File: src/rtl/wb_queue_if.sv
// rtl/wb_queue_if.sv - writeback queue request/drain/hazard-query bundle
`ifndef ASIZE
`define ASIZE 5
`endif
`ifndef DSIZE
`define DSIZE 32
`endif

interface wb_queue_if #(
    parameter int DEPTH = 4
);
    logic                     mem_valid;
    logic                     mem_ready;
    logic [`ASIZE-1:0]        mem_addr;
    logic [`DSIZE-1:0]        mem_data;
    logic                     alu_valid;
    logic                     alu_ready;
    logic [`ASIZE-1:0]        alu_addr;
    logic [`DSIZE-1:0]        alu_data;
    logic                     hold;
    logic                     wen;
    logic [`ASIZE-1:0]        waddr;
    logic [`DSIZE-1:0]        wdata;
    logic [`ASIZE-1:0]        chk_addr;
    logic                     chk_hit;
    logic [$clog2(DEPTH):0]   count;

    modport slave (
        input  mem_valid, mem_addr, mem_data,
        input  alu_valid, alu_addr, alu_data,
        input  hold, chk_addr,
        output mem_ready, alu_ready, wen, waddr, wdata, chk_hit, count
    );

    modport master (
        output mem_valid, mem_addr, mem_data,
        output alu_valid, alu_addr, alu_data,
        output hold, chk_addr,
        input  mem_ready, alu_ready, wen, waddr, wdata, chk_hit, count
    );
endinterface

File: src/rtl/wb_queue.sv
// rtl/wb_queue.sv - register-file writeback FIFO, optional zero-latency bypass under WB_BYPASS_EN
module wb_queue #(
    parameter int DEPTH = 4
) (
    input  logic        clk,
    input  logic        rst,
    wb_queue_if.slave   bus
);
    localparam int PW = (DEPTH > 1) ? $clog2(DEPTH) : 1;
    localparam int CW = PW + 1;

    logic [`ASIZE-1:0] addr_q [DEPTH];
    logic [`DSIZE-1:0] data_q [DEPTH];
    logic [PW-1:0]     rd_ptr_q, rd_ptr_d;
    logic [PW-1:0]     wr_ptr_q, wr_ptr_d;
    logic [CW-1:0]     count_q, count_d;

    logic              full;
    logic              acc;
    logic              push;
    logic              pop;
    logic              byp;
    logic [`ASIZE-1:0] in_addr;
    logic [`DSIZE-1:0] in_data;
    logic [PW-1:0]     off;
    logic              hit;

    // Arbitration (mem wins), accept/drop/bypass decisions, drain port and next pointers
    always_comb begin
        full          = (count_q == CW'(DEPTH));
        bus.mem_ready = !full;
        bus.alu_ready = !full && !bus.mem_valid;
        acc           = (bus.mem_valid && !full) || (bus.alu_valid && !full && !bus.mem_valid);
        in_addr       = bus.mem_valid ? bus.mem_addr : bus.alu_addr;
        in_data       = bus.mem_valid ? bus.mem_data : bus.alu_data;
        pop           = (count_q != '0) && !bus.hold;
`ifdef WB_BYPASS_EN
        byp           = acc && (count_q == '0) && !bus.hold && (in_addr != '0);
`else
        byp           = 1'b0;
`endif
        // R0 writes are accepted for flow control but never stored
        push          = acc && (in_addr != '0) && !byp;

        bus.wen   = 1'b0;
        bus.waddr = '0;
        bus.wdata = '0;
        if (pop) begin
            bus.wen   = 1'b1;
            bus.waddr = addr_q[rd_ptr_q];
            bus.wdata = data_q[rd_ptr_q];
        end else if (byp) begin
            bus.wen   = 1'b1;
            bus.waddr = in_addr;
            bus.wdata = in_data;
        end

        rd_ptr_d = pop  ? rd_ptr_q + PW'(1) : rd_ptr_q;
        wr_ptr_d = push ? wr_ptr_q + PW'(1) : wr_ptr_q;
        count_d  = count_q;
        if (push && !pop) begin
            count_d = count_q + CW'(1);
        end else if (pop && !push) begin
            count_d = count_q - CW'(1);
        end
        bus.count = count_q;
    end

    // Hazard query: a slot is live when its distance from the head is below the occupancy
    always_comb begin
        hit = 1'b0;
        off = '0;
        for (int i = 0; i < DEPTH; i++) begin
            off = PW'(i) - rd_ptr_q;
            if (({1'b0, off} < count_q) && (addr_q[i] == bus.chk_addr) && (bus.chk_addr != '0)) begin
                hit = 1'b1;
            end
        end
        bus.chk_hit = hit;
    end

    // Pointer and occupancy registers; reset empties the queue at once
    always_ff @(posedge clk or negedge rst) begin
        if (!rst) begin
            rd_ptr_q <= '0;
            wr_ptr_q <= '0;
            count_q  <= '0;
        end else begin
            rd_ptr_q <= rd_ptr_d;
            wr_ptr_q <= wr_ptr_d;
            count_q  <= count_d;
        end
    end

    // Entry storage; contents are only meaningful inside the live window
    always_ff @(posedge clk) begin
        if (push) begin
            addr_q[wr_ptr_q] <= in_addr;
            data_q[wr_ptr_q] <= in_data;
        end
    end
endmodule

File: src/flat_wrapper.sv
// flat-port wrapper written by rule: the top's interface ports become plain ports
module wb_queue_flat 
#(
    parameter int DEPTH = 4
)
  (clk, rst, bus_mem_valid, bus_mem_addr, bus_mem_data, bus_alu_valid, bus_alu_addr, bus_alu_data, bus_hold, bus_chk_addr, bus_mem_ready, bus_alu_ready, bus_wen, bus_waddr, bus_wdata, bus_chk_hit, bus_count);
  wb_queue_if #(.DEPTH(DEPTH)) bus_i ();
  input  logic clk;
  input  logic rst;
  input wire logic [$bits(bus_i.mem_valid)-1:0] bus_mem_valid;
  input wire logic [$bits(bus_i.mem_addr)-1:0] bus_mem_addr;
  input wire logic [$bits(bus_i.mem_data)-1:0] bus_mem_data;
  input wire logic [$bits(bus_i.alu_valid)-1:0] bus_alu_valid;
  input wire logic [$bits(bus_i.alu_addr)-1:0] bus_alu_addr;
  input wire logic [$bits(bus_i.alu_data)-1:0] bus_alu_data;
  input wire logic [$bits(bus_i.hold)-1:0] bus_hold;
  input wire logic [$bits(bus_i.chk_addr)-1:0] bus_chk_addr;
  output wire logic [$bits(bus_i.mem_ready)-1:0] bus_mem_ready;
  output wire logic [$bits(bus_i.alu_ready)-1:0] bus_alu_ready;
  output wire logic [$bits(bus_i.wen)-1:0] bus_wen;
  output wire logic [$bits(bus_i.waddr)-1:0] bus_waddr;
  output wire logic [$bits(bus_i.wdata)-1:0] bus_wdata;
  output wire logic [$bits(bus_i.chk_hit)-1:0] bus_chk_hit;
  output wire logic [$bits(bus_i.count)-1:0] bus_count;
  assign bus_i.mem_valid = bus_mem_valid;
  assign bus_i.mem_addr = bus_mem_addr;
  assign bus_i.mem_data = bus_mem_data;
  assign bus_i.alu_valid = bus_alu_valid;
  assign bus_i.alu_addr = bus_alu_addr;
  assign bus_i.alu_data = bus_alu_data;
  assign bus_i.hold = bus_hold;
  assign bus_i.chk_addr = bus_chk_addr;
  assign bus_mem_ready = bus_i.mem_ready;
  assign bus_alu_ready = bus_i.alu_ready;
  assign bus_wen = bus_i.wen;
  assign bus_waddr = bus_i.waddr;
  assign bus_wdata = bus_i.wdata;
  assign bus_chk_hit = bus_i.chk_hit;
  assign bus_count = bus_i.count;
  wb_queue #(.DEPTH(DEPTH)) u_core (.clk(clk), .rst(rst), .bus(bus_i));
endmodule
File: config.mk
export PLATFORM = asap7
export DESIGN_NAME = wb_queue_flat
export DESIGN_NICKNAME = d
export VERILOG_FILES = /design/src/rtl/wb_queue_if.sv /design/src/rtl/wb_queue.sv /design/src/flat_wrapper.sv
export SDC_FILE = /design/constraint.sdc
export NUM_CORES = 1
export LEC_CHECK = 0
export BUFFER_PORTS_ARGS = -buffer_cell BUFx2_ASAP7_75t_R
export CORE_ASPECT_RATIO = 0.75
export CORE_UTILIZATION = 25
export CORNER = TC
export CTS_BUF_LIST = BUFx4_ASAP7_75t_R
export CTS_CLUSTER_SIZE = 20
export DETAILED_ROUTE_END_ITERATION = 8
export PLACE_DENSITY_LB_ADDON = 0.12
export SLEW_MARGIN = 40
export SYNTH_ARGS = -nofsm -noshare
export SYNTH_HDL_FRONTEND = slang
export SYNTH_SLANG_ARGS = --single-unit
File: constraint.sdc
# times in ps, capacitances in fF
create_clock -name clk -period 466 [get_ports clk]
set_clock_uncertainty 10 [all_clocks]
set_input_delay 69.9 -clock clk [delete_from_list [all_inputs] [get_ports clk]]
set_output_delay 69.9 -clock clk [all_outputs]
set_load 5 [all_outputs]
==> flow_summary.yaml, run 1 <==
yosys:
  ys_seq_area_frac: 0.380
  synth.largest_area_cell: "DFFHQNx1"
  ys_ff_latch: 155
  ys_types: 33
  synthCells: 944
  synth.avg_cell_area_um2: 0.128
  async_flop_share: 0.0452
  syn_area_um2: 120
  synth_top_cell_area_share: 0.358
  synth_ff_type: "DFFHQNx1"
  yosysWarnings: 1
  ys_top_cells_by_area: "DFFHQNx1 (36%), NAND2x1 (17%), OA21x2 (16%)"
floorplanning:
  die_area_um2: 575
  core.rowCount: 70
  coreArea_um2: 478
  start_util: 0.252
  die_w_um: 27.3
  die_height_um: 21.0
  ioPinCount: 128
sta:
  tightest_slew_ps: 150
  fin_crit_sh: 0.940
  drv_slew: 0
  layout_min_cycle_time_ps: 438
  rsz0062_at_grt: "false"
  tns_ps: 0
  hold_violations: 0
  max_clock_freq_mhz: 2280
  slew_headroom: 0.531
  setup-violations-final: 0
clocking:
  cts_tree: "done"
  htree_levels: 4
  clock_latency_ps: 79
  clk_pin_slew_ps: 27
  cts_sinks: 155
  clockBufferDepth: 2
  cts_inserted_buffers: 17
  root_buffer: "BUFx4"
  cts_resized: 0
hold_path:
  hp-class: "input port to asynchronous set/reset pin"
placed_design:
  place_area_um2: 130
  port_buffers: 127
  gp_routability_congestion: 0.537
  dp_cells: 1199
  dp_hpwl_um: 1840
drt:
  vias_per_cell: 6.67
  wl_um: 2870
  post_drt_wl_per_cell_um: 2.32
  drc_errors: 0
  drtPass1Iterations: 3
  via_count: 8242
  ant_nets: 0
  drt_iter0_drc: 120
finish:
  final_cell_area_um2: 134
  drive_above_1_share: 0.492
  final_cells: 1236
  antenna_cells: 0
  fin_nets: 1132
  nFillCells: 2280
  syn2layout_area_growth_pct: 10.9
  multi_input_area_um2: 63.8
  layout.area.seq_um2: 45.8
worst_setup_path:
  worstPathRequired_ps: 386
  critical-path-max-stage-delay_ps: 66
  end_kind: "primary output"
  crit_slowest_cell: "DFFASRHQNx1"
  cp.arrival_ps: 358
  rr_worst_depth: 9
  crit_type: "register to primary output"
  critical_path.max_fanout: 41
  crit_chain: "BUFx3 > NOR2x1 > AO221x1 > AOI21x1 > AO21x1 > OA21x2 > BUFx2"
  crit_path_start_kind: "register"
  worstReg2RegStart: "u_core.bus.count[1]$_DFFE_PN0P_"
  crit_path_start: "u_core.rd_ptr_q[1]$_DFFE_PN0P_"
power_and_ir_drop:
  peakVddDrop_mv: 5.49
  p_total_w: 0.00253
  powerDensity_nw_per_um2: 18900
  p_leak_nw: 106
job:
  max_cap_violations: 0
grt:
  track_usage: 0.0615
  overflow: 0
  grt_max_degree: 127
  grt_pass1_wl_um: 4270
  grt_pass1_vias: 7573
outcome:
  status: "finished clean"
layer usage:
layer,global-route usage,wire [um],up-vias
M1,-,-,3310
M2,0.154,1380,4585
M3,0.111,1260,250
M4,0.0230,147,97
M5,0.0131,78,0
M6,0,0,0
M7,0,0,-
synth_stat cells (all sizes together) (2+ instances only):
cell	n
MAJ	2
NAND2	229
OAI21	3
OA21	187
XOR2	6
AO211	4
OR5	5
DFFHQN	148
OR2	3
AO21	44
XNOR2	20
AOI21	2
BUF	72
AND2	41
NOR2	5
DFFASRHQN	7
OA211	74
INV	81
OR3	2
final cells by class:
class                      instances  area share
clock buffer                      20      0.0153
clock inverter                    12     0.00568
inverter                          81      0.0269
multi-input combinational        635       0.478
sequential                       155       0.343
tap                              176      0.0384
tie                                7     0.00229
timing repair buffer             150      0.0906
worst max-delay path, delay by kind of cell, from the launching register on:
kind                   cells  cell delay, ps
AND/OR/NAND/NOR            1              26
buffers and inverters      2              88
flip-flops                 1              66
AO/OA/AOI/OAI              4              88
per-stage QoR:
| stage | worst slack (ps) | util | hold slack [ps] |
|---|---|---|---|
| 2_1_floorplan | 72.9 | - | 38.7 |
| 3_3_place_gp | 54.3 | 0.273 | 55.3 |
| 5_1_grt | 1.75 | 0.280 | 14.0 |
| 4_1_cts | 19.8 | 0.279 | 1.63 |
| 6_report | 28.1 | 0.280 | 21.8 |
| 3_5_place_dp | 48.7 | 0.273 | 55.2 |
repair_timing:
action / in CTS / in global routing
hold buffers: 2 / 1
endpoints found under the setup margin: 23 / 0
setup buffers: 2 / 0
hold endpoints to repair: 7 / 5
power by group:
group | switching, W | internal [W] | total (W)
clock | 0.000145 | 0.0000838 | 0.000229
sequential | 0.000162 | 0.000769 | 0.000932
combinational | 0.000648 | 0.000718 | 0.00137
cells by family after synthesis:
| logic type | synth area share |
|---|---|
| other cells | 0.000363 |
| fa+ha+maj | 0.00387 |
| simple gates | 0.211 |
| xor+xnor | 0.0347 |
| buf+inv | 0.0897 |
| flops | 0.380 |
| compound gates | 0.280 |
final timing paths:
path / slack, ps / to
max: 28 / bus_chk_hit
min: 22 / u_core.rd_ptr_q[1]$_DFFE_PN0P_
max reg2reg: 116 / u_core.bus.count[1]$_DFFE_PN0P_
min reg2reg: 55 / u_core.data_q[3][30]$_DFFE_PP_
max in group asynchronous: 404 / u_core.wr_ptr_q[1]$_DFFE_PN0P_
min in group clk: 29 / u_core.data_q[3][8]$_DFFE_PP_
state kept, by name, indices dropped and copies added (netlist names):
register and cells:
u_core.addr_q 20, u_core.bus.count 3, u_core.data_q 128, u_core.rd_ptr_q 2, u_core.wr_ptr_q 2
layout by cell type, fill, tap and decap left out, types with 4 or more instances in the layout:
cell type | netlist | layout
AO21x1 | 44 | 44
OA21x2 | 187 | 187
AO211x2 | 4 | 4
OA211x2 | 74 | 74
INVx2 | 0 | 12
TIEHIx1 | 1 | 7
BUFx3 | 9 | 10
OR5x1 | 5 | 5
BUFx2 | 40 | 130
XNOR2x2 | 19 | 19
DFFHQNx1 | 148 | 148
BUFx4 | 0 | 20
NOR2x1 | 5 | 5
NAND2x1 | 229 | 229
BUFx6f | 15 | 9
AND2x2 | 41 | 41
DFFASRHQNx1 | 7 | 7
XOR2x2 | 6 | 6
INVx1 | 81 | 78
Power figures use the tool's default switching activity.
==> run 2: changes to the inputs <==
Settings changed: HOLD_SLACK_MARGIN set to 8.0.
Clock period 466 ps to 420 ps, I/O delays scaled along.
==> run 2 against run 1 <==
  * Combinational power is 17% higher
  * Cell count is 0.81% higher
  * Non-clock buffer count is 12 higher
  * Clock power is 9.2% higher
  * Utilization is 0.59 points higher
  * First-iteration DRC count is 9.2% lower
  * Hold slack worse by 6.4 ps
  * Sequential cell count stayed put
  * Via count is 0.96% higher
==> flow_summary.yaml, run 2 (synthesized netlist as in run 1, its figures left out) <==
outcome:
  status: "finished clean"
clocking:
  cts_inserted_buffers: 17
  htree_levels: 4
  clock_latency_ps: 77
  cts_sinks: 155
  clk_pin_slew_ps: 26
  clockBufferDepth: 2
  root_buffer: "BUFx4"
  cts_tree: "done"
power_and_ir_drop:
  seqPwrFrac: 0.359
  clkPwrFrac: 0.086
  p_comb_frac: 0.554
  swShare: 0.379
  peakVddDrop_mv: 3.94
  p_switching_w: 0.00110
  powerDensity_nw_per_um2: 21200
  p_leak_nw: 110
  intPower_w: 0.00179
finish:
  layout_commonest_cell: "NAND2x1"
  fin_nets: 1144
  largest_reg_flops: 128
  nFillCells: 2301
  largest-register: "u_core.data_q"
  syn2layout_area_growth_pct: 13.2
  final_cells: 1246
  layout_common_cells: "NAND2x1 (219), OA21x2 (187), DFFHQNx1 (148)"
  drive_above_1_share: 0.507
  antenna_cells: 0
placed_design:
  dp_hpwl_um: 1900
  port_buffers: 127
  preCtsSetupSlack_ps: 55.9
  dp_cells: 1202
  gp_routability_congestion: 0.526
sta:
  hold_violations: 0
  drv_slew: 0
  slew_headroom: 0.571
  rsz0062_at_grt: "true"
  layout_min_cycle_time_ps: 406
  tightest_slew_ps: 137
  max_clock_freq_mhz: 2460
  fin_crit_sh: 0.967
  fin_ws_ps: 13.9
  setup-violations-final: 0
job:
  max_cap_violations: 0
floorplanning:
  die_area_um2: 575
  die_height_um: 21.0
  start_util: 0.252
  coreArea_um2: 478
  ioPinCount: 128
  die_w_um: 27.3
  core.rowCount: 70
drt:
  post_drt_wl_per_cell_um: 2.39
  ant_nets: 0
  wl_um: 2980
  drtPass1Iterations: 3
  drc_errors: 0
  via_count: 8321
  drt_iter0_drc: 109
  vias_per_cell: 6.68
worst_setup_path:
  worstReg2RegStart: "u_core.bus.count[1]$_DFFE_PN0P_"
  end_kind: "primary output"
  crit_path_start_kind: "register"
  cp.arrival_ps: 333
  critical_path.max_fanout: 31
  crit_type: "register to primary output"
  worstPathRequired_ps: 347
  crit_path_start: "u_core.rd_ptr_q[0]$_DFFE_PN0P_"
grt:
  grt_pass1_vias: 7615
  overflow: 0
  grt_pass1_wl_um: 4350
  track_usage: 0.0625
  grt_max_degree: 76
hold_path:
  hp-class: "input port to asynchronous set/reset pin"
==> run 2: cell types whose count changed in the layout (fill, tap and decap cells not counted) <==
cell | before | now
BUFx6f | 9 | 8
BUFx2 | 130 | 126
BUFx4f | 0 | 2
NAND2x2 | 0 | 10
INVx2 | 12 | 7
BUFx3 | 10 | 19
INVx4 | 1 | 3
BUFx16f | 0 | 2
NAND2x1 | 229 | 219
INVx3 | 2 | 3
BUFx24 | 1 | 2
BUFx10 | 0 | 3
==> run 2: worst max-delay path, cell delays in order (launching register included) <==
cell and delay, ps:
DFFASRHQNx1 74, BUFx6f 28, BUFx24 27, NAND2x2 20, OA211x2 29, OA21x2 23, BUFx2 28
==> run 2: worst paths after layout <==
kind | to | slack [ps] | cells past startpoint
min in group clk | u_core.data_q[3][25]$_DFFE_PP_ | 23 | 3
worst max-delay path | bus_wdata[3] | 14 | 6
worst min register to register | u_core.data_q[1][18]$_DFFE_PP_ | 55 | 2
worst min-delay path | u_core.bus.count[1]$_DFFE_PN0P_ | 15 | 4
max in group asynchronous | u_core.rd_ptr_q[1]$_DFFE_PN0P_ | 363 | 4
worst max register to register | u_core.addr_q[1][1]$_DFFE_PP_ | 28 | 9
==> run 2: area by class of cell <==
type	count	area (um2)	share of cell area
Multi-Input combinational cell	635	64.4	0.472
Sequential cell	155	45.8	0.336
Timing Repair Buffer	162	14.4	0.105
Tap cell	176	5.13	0.0376
Inverter	81	3.63	0.0266
Clock buffer	20	2.04	0.0150
Clock inverter	10	0.671	0.00492
Tie cell	7	0.306	0.00225
==> run 2: layer usage <==
metal / up-vias / wire length (um) / share of wire / global-route usage
M7: - / 0 / 0 / 0
M6: 0 / 0 / 0 / 0
M3: 265 / 1300 / 0.44 / 0.112
M1: 3333 / - / - / -
M5: 0 / 84 / 0.028 / 0.0120
M4: 98 / 136 / 0.046 / 0.0209
M2: 4625 / 1460 / 0.49 / 0.161
==> run 2: per-stage QoR <==
step / instance area, um2 / util / power (W) / setup TNS [ps] / hold WS (ps)
2_1_floorplan: 121 / - / 0.00243 / 0 / 31.8
3_3_place_gp: 131 / 0.273 / 0.00260 / 0 / 54.7
3_5_place_dp: 131 / 0.273 / 0.00259 / 0 / 54.8
4_1_cts: 135 / 0.282 / 0.00287 / 0 / 10.9
5_1_grt: 136 / 0.286 / 0.00301 / -17.0 / 9.05
6_report: 136 / 0.286 / 0.00289 / 0 / 15.4
==> run 2: power groups by stage <==
stage	Sequential [W]	Clock (W)	Combinational [W]
detailed placement	0.00106	0	0.00153
global placement	0.00106	0	0.00153
CTS	0.00104	0.000256	0.00158
finish	0.00104	0.000250	0.00160
floorplan	0.00104	0	0.00138
global route	0.00105	0.000269	0.00169
==> run 2: repair_timing <==
item	in CTS	in global routing
setup endpoints to repair	28	37
hold endpoints to repair	7	0
gates resized for setup	7	22
setup buffers	6	3
pin swaps	0	9
cloned	2	2
hold buffers	3	0
==> run 3: changes to the inputs <==
Settings changed: ABC_AREA set to 1, SKIP_CTS_REPAIR_TIMING set to 1.
==> run 3 against run 2 <==
  * Utilization rose by 0.22 points
  * Combinational power rose by 12%
  * Sequential share of layout area fell by 4.6 points
  * Register-to-register slack improved by 29 ps
  * Sequential cell count did not move
  * Die area rose by 14%
  * Critical path type unchanged
  * Critical endpoint is now bus_waddr[3]
  * Maximum frequency fell by 0.32%
  * Largest power group unchanged
  * Count of clock-buffer cells in the layout fell by 2
  * Hold slack improved by 9.8 ps
  * Synthesized cell count rose by 17%
==> flow_summary.yaml, run 3 <==
outcome:
  status: "finished clean"
drt:
  drtPass1Iterations: 4
  drc_errors: 0
  post_drt_wl_per_cell_um: 2.43
  wl_um: 3510
  ant_nets: 0
  vias_per_cell: 6.71
  via_count: 9700
  drt_iter0_drc: 114
floorplanning:
  die_w_um: 29.2
  die_area_um2: 652
  ioPinCount: 128
  start_util: 0.252
  die_height_um: 22.4
  core.rowCount: 75
  coreArea_um2: 549
placed_design:
  dp_cells: 1386
  dp_hpwl_um: 2360
  preCtsSetupSlack_ps: 18.0
  gp_routability_congestion: 0.532
  port_buffers: 127
finish:
  antenna_cells: 0
  layout_commonest_cell: "NAND2x1"
  largest-register: "u_core.data_q"
  largest_reg_flops: 128
  drive_above_1_share: 0.246
  layout_common_cells: "NAND2x1 (168), OAI21x1 (158), AO21x1 (152)"
  syn2layout_area_growth_pct: 14.2
  final_util: 0.288
  final_cells: 1445
  fin_nets: 1329
power_and_ir_drop:
  powerDensity_nw_per_um2: 19200
  p_total_w: 0.00303
  peakVddDrop_mv: 5.39
  p_leak_nw: 123
sta:
  hold_violations: 0
  rsz0062_at_grt: "true"
  setup-violations-final: 0
  tightest_slew_ps: 171
  fin_ws_ps: 12.6
  max_clock_freq_mhz: 2450
  drv_slew: 0
  layout_min_cycle_time_ps: 407
  fin_crit_sh: 0.970
  slew_headroom: 0.464
yosys:
  synth.avg_cell_area_um2: 0.125
  ys_types: 32
  yosysMostFrequentCell: "NAND2x1"
  yosysWarnings: 1
  ys_seq_area_frac: 0.331
  synthCells: 1104
  async_flop_share: 0.0452
  ys_ff_latch: 155
  synth_top_cell_area_share: 0.312
  synth.largest_area_cell: "DFFHQNx1"
  syn_area_um2: 138
  synthTopCellsByCount: "NAND2x1 (168), OAI21x1 (158), AO21x1 (152), DFFHQNx1 (148), INVx1 (128)"
  synth_ff_type: "DFFHQNx1"
  ys_top_cells_by_area: "DFFHQNx1 (31%), OAI21x1 (13%), NAND2x1 (11%)"
clocking:
  clk_pin_slew_ps: 27
  clockBufferDepth: 2
  root_buffer: "BUFx4"
  htree_levels: 4
  cts_sinks: 155
  cts_tree: "done"
  clock_latency_ps: 79
  cts_inserted_buffers: 17
worst_setup_path:
  crit_path_start: "u_core.rd_ptr_q[0]$_DFFE_PN0P_"
  cp.arrival_ps: 334
  worstReg2RegStart: "u_core.bus.count[2]$_DFFE_PN0P_"
  crit_type: "register to primary output"
  worstPathRequired_ps: 347
  end_kind: "primary output"
  crit_path_start_kind: "register"
  rr_worst_depth: 10
  critical_path.max_fanout: 37
grt:
  grt_pass1_vias: 9087
  grt_max_degree: 76
  overflow: 0
  track_usage: 0.0636
  grt_pass1_wl_um: 5140
job:
  max_cap_violations: 0
hold_path:
  hp-class: "input port to register"
  min_from: "bus_alu_data[25]"
  min_path_cells: 5
-- run 3: cell types whose count changed after synthesis, sizes merged, moves of 50 or more --
cell,change
OAI21,+155
NAND2,-58
OA211,-74
INV,+50
AO21,+108
AOI21,+73
OA21,-185
NAND3,+78
-- run 3: critical path, stage by stage (launching register included) --
cell and delay [ps]:
DFFASRHQNx1 81, BUFx6f 30, BUFx6f 32, AO21x1 31, AO21x1 24, AOI21x1 14, BUFx2 31
-- run 3: report_power, final --
group / internal, W / switching [W] / total [W]
Clock: 0.0000885 / 0.000169 / 0.000258
Sequential: 0.000830 / 0.000149 / 0.000979
Combinational: 0.000716 / 0.00107 / 0.00179
-- run 3: area by class of cell --
cell class              count  area [um2]
clock buffers              18        1.84
clock inverters            14        1.01
fillers                  2595         391
inverters                 131        5.95
multi-input cells         731        78.8
flip-flops and latches    155        45.8
well taps                 188        5.48
tie cells                   7       0.306
repair buffers            200        18.7
repair inverters            1      0.0583
-- run 3: cells by family after synthesis --
| family | count (synthesis) | synth area share |
|---|---|---|
| other | 1 | 0.000316 |
| buffers and inverters | 217 | 0.0991 |
| and+or+nand+nor | 319 | 0.246 |
| xor gates and xnor gates | 23 | 0.0267 |
| AOI/OAI and AO/OA | 387 | 0.294 |
| DFF | 155 | 0.331 |
| adders and majority gates | 2 | 0.00242 |
-- run 3: final timing paths --
kind	slack, ps	end
hold / removal	25	u_core.data_q[1][25]$_DFFE_PP_
min in group asynchronous	28	u_core.bus.count[1]$_DFFE_PN0P_
max in group asynchronous	351	u_core.wr_ptr_q[1]$_DFFE_PN0P_
hold reg to reg	40	u_core.data_q[0][31]$_DFFE_PP_
setup reg to reg	56	u_core.data_q[2][6]$_DFFE_PP_
setup / recovery	13	bus_waddr[3]
-- run 3: through the flow --
step                cell area, um2  hold WS, ps  TNS [ps]
finish                         158         25.2         0
global route                   158         20.4     -17.1
CTS                            154        -40.2      -499
detailed placement             151         41.1         0
global placement               151         40.5         0
floorplan                      139         31.8         0
-- run 3: metal layers --
metal	GRT usage	vias up	wire (um)
M3	0.118	295	1560
M4	0.0198	98	153
M7	0	-	0
M2	0.161	5454	1720
M1	-	3853	-
M6	0	0	0
M5	0.0131	0	75
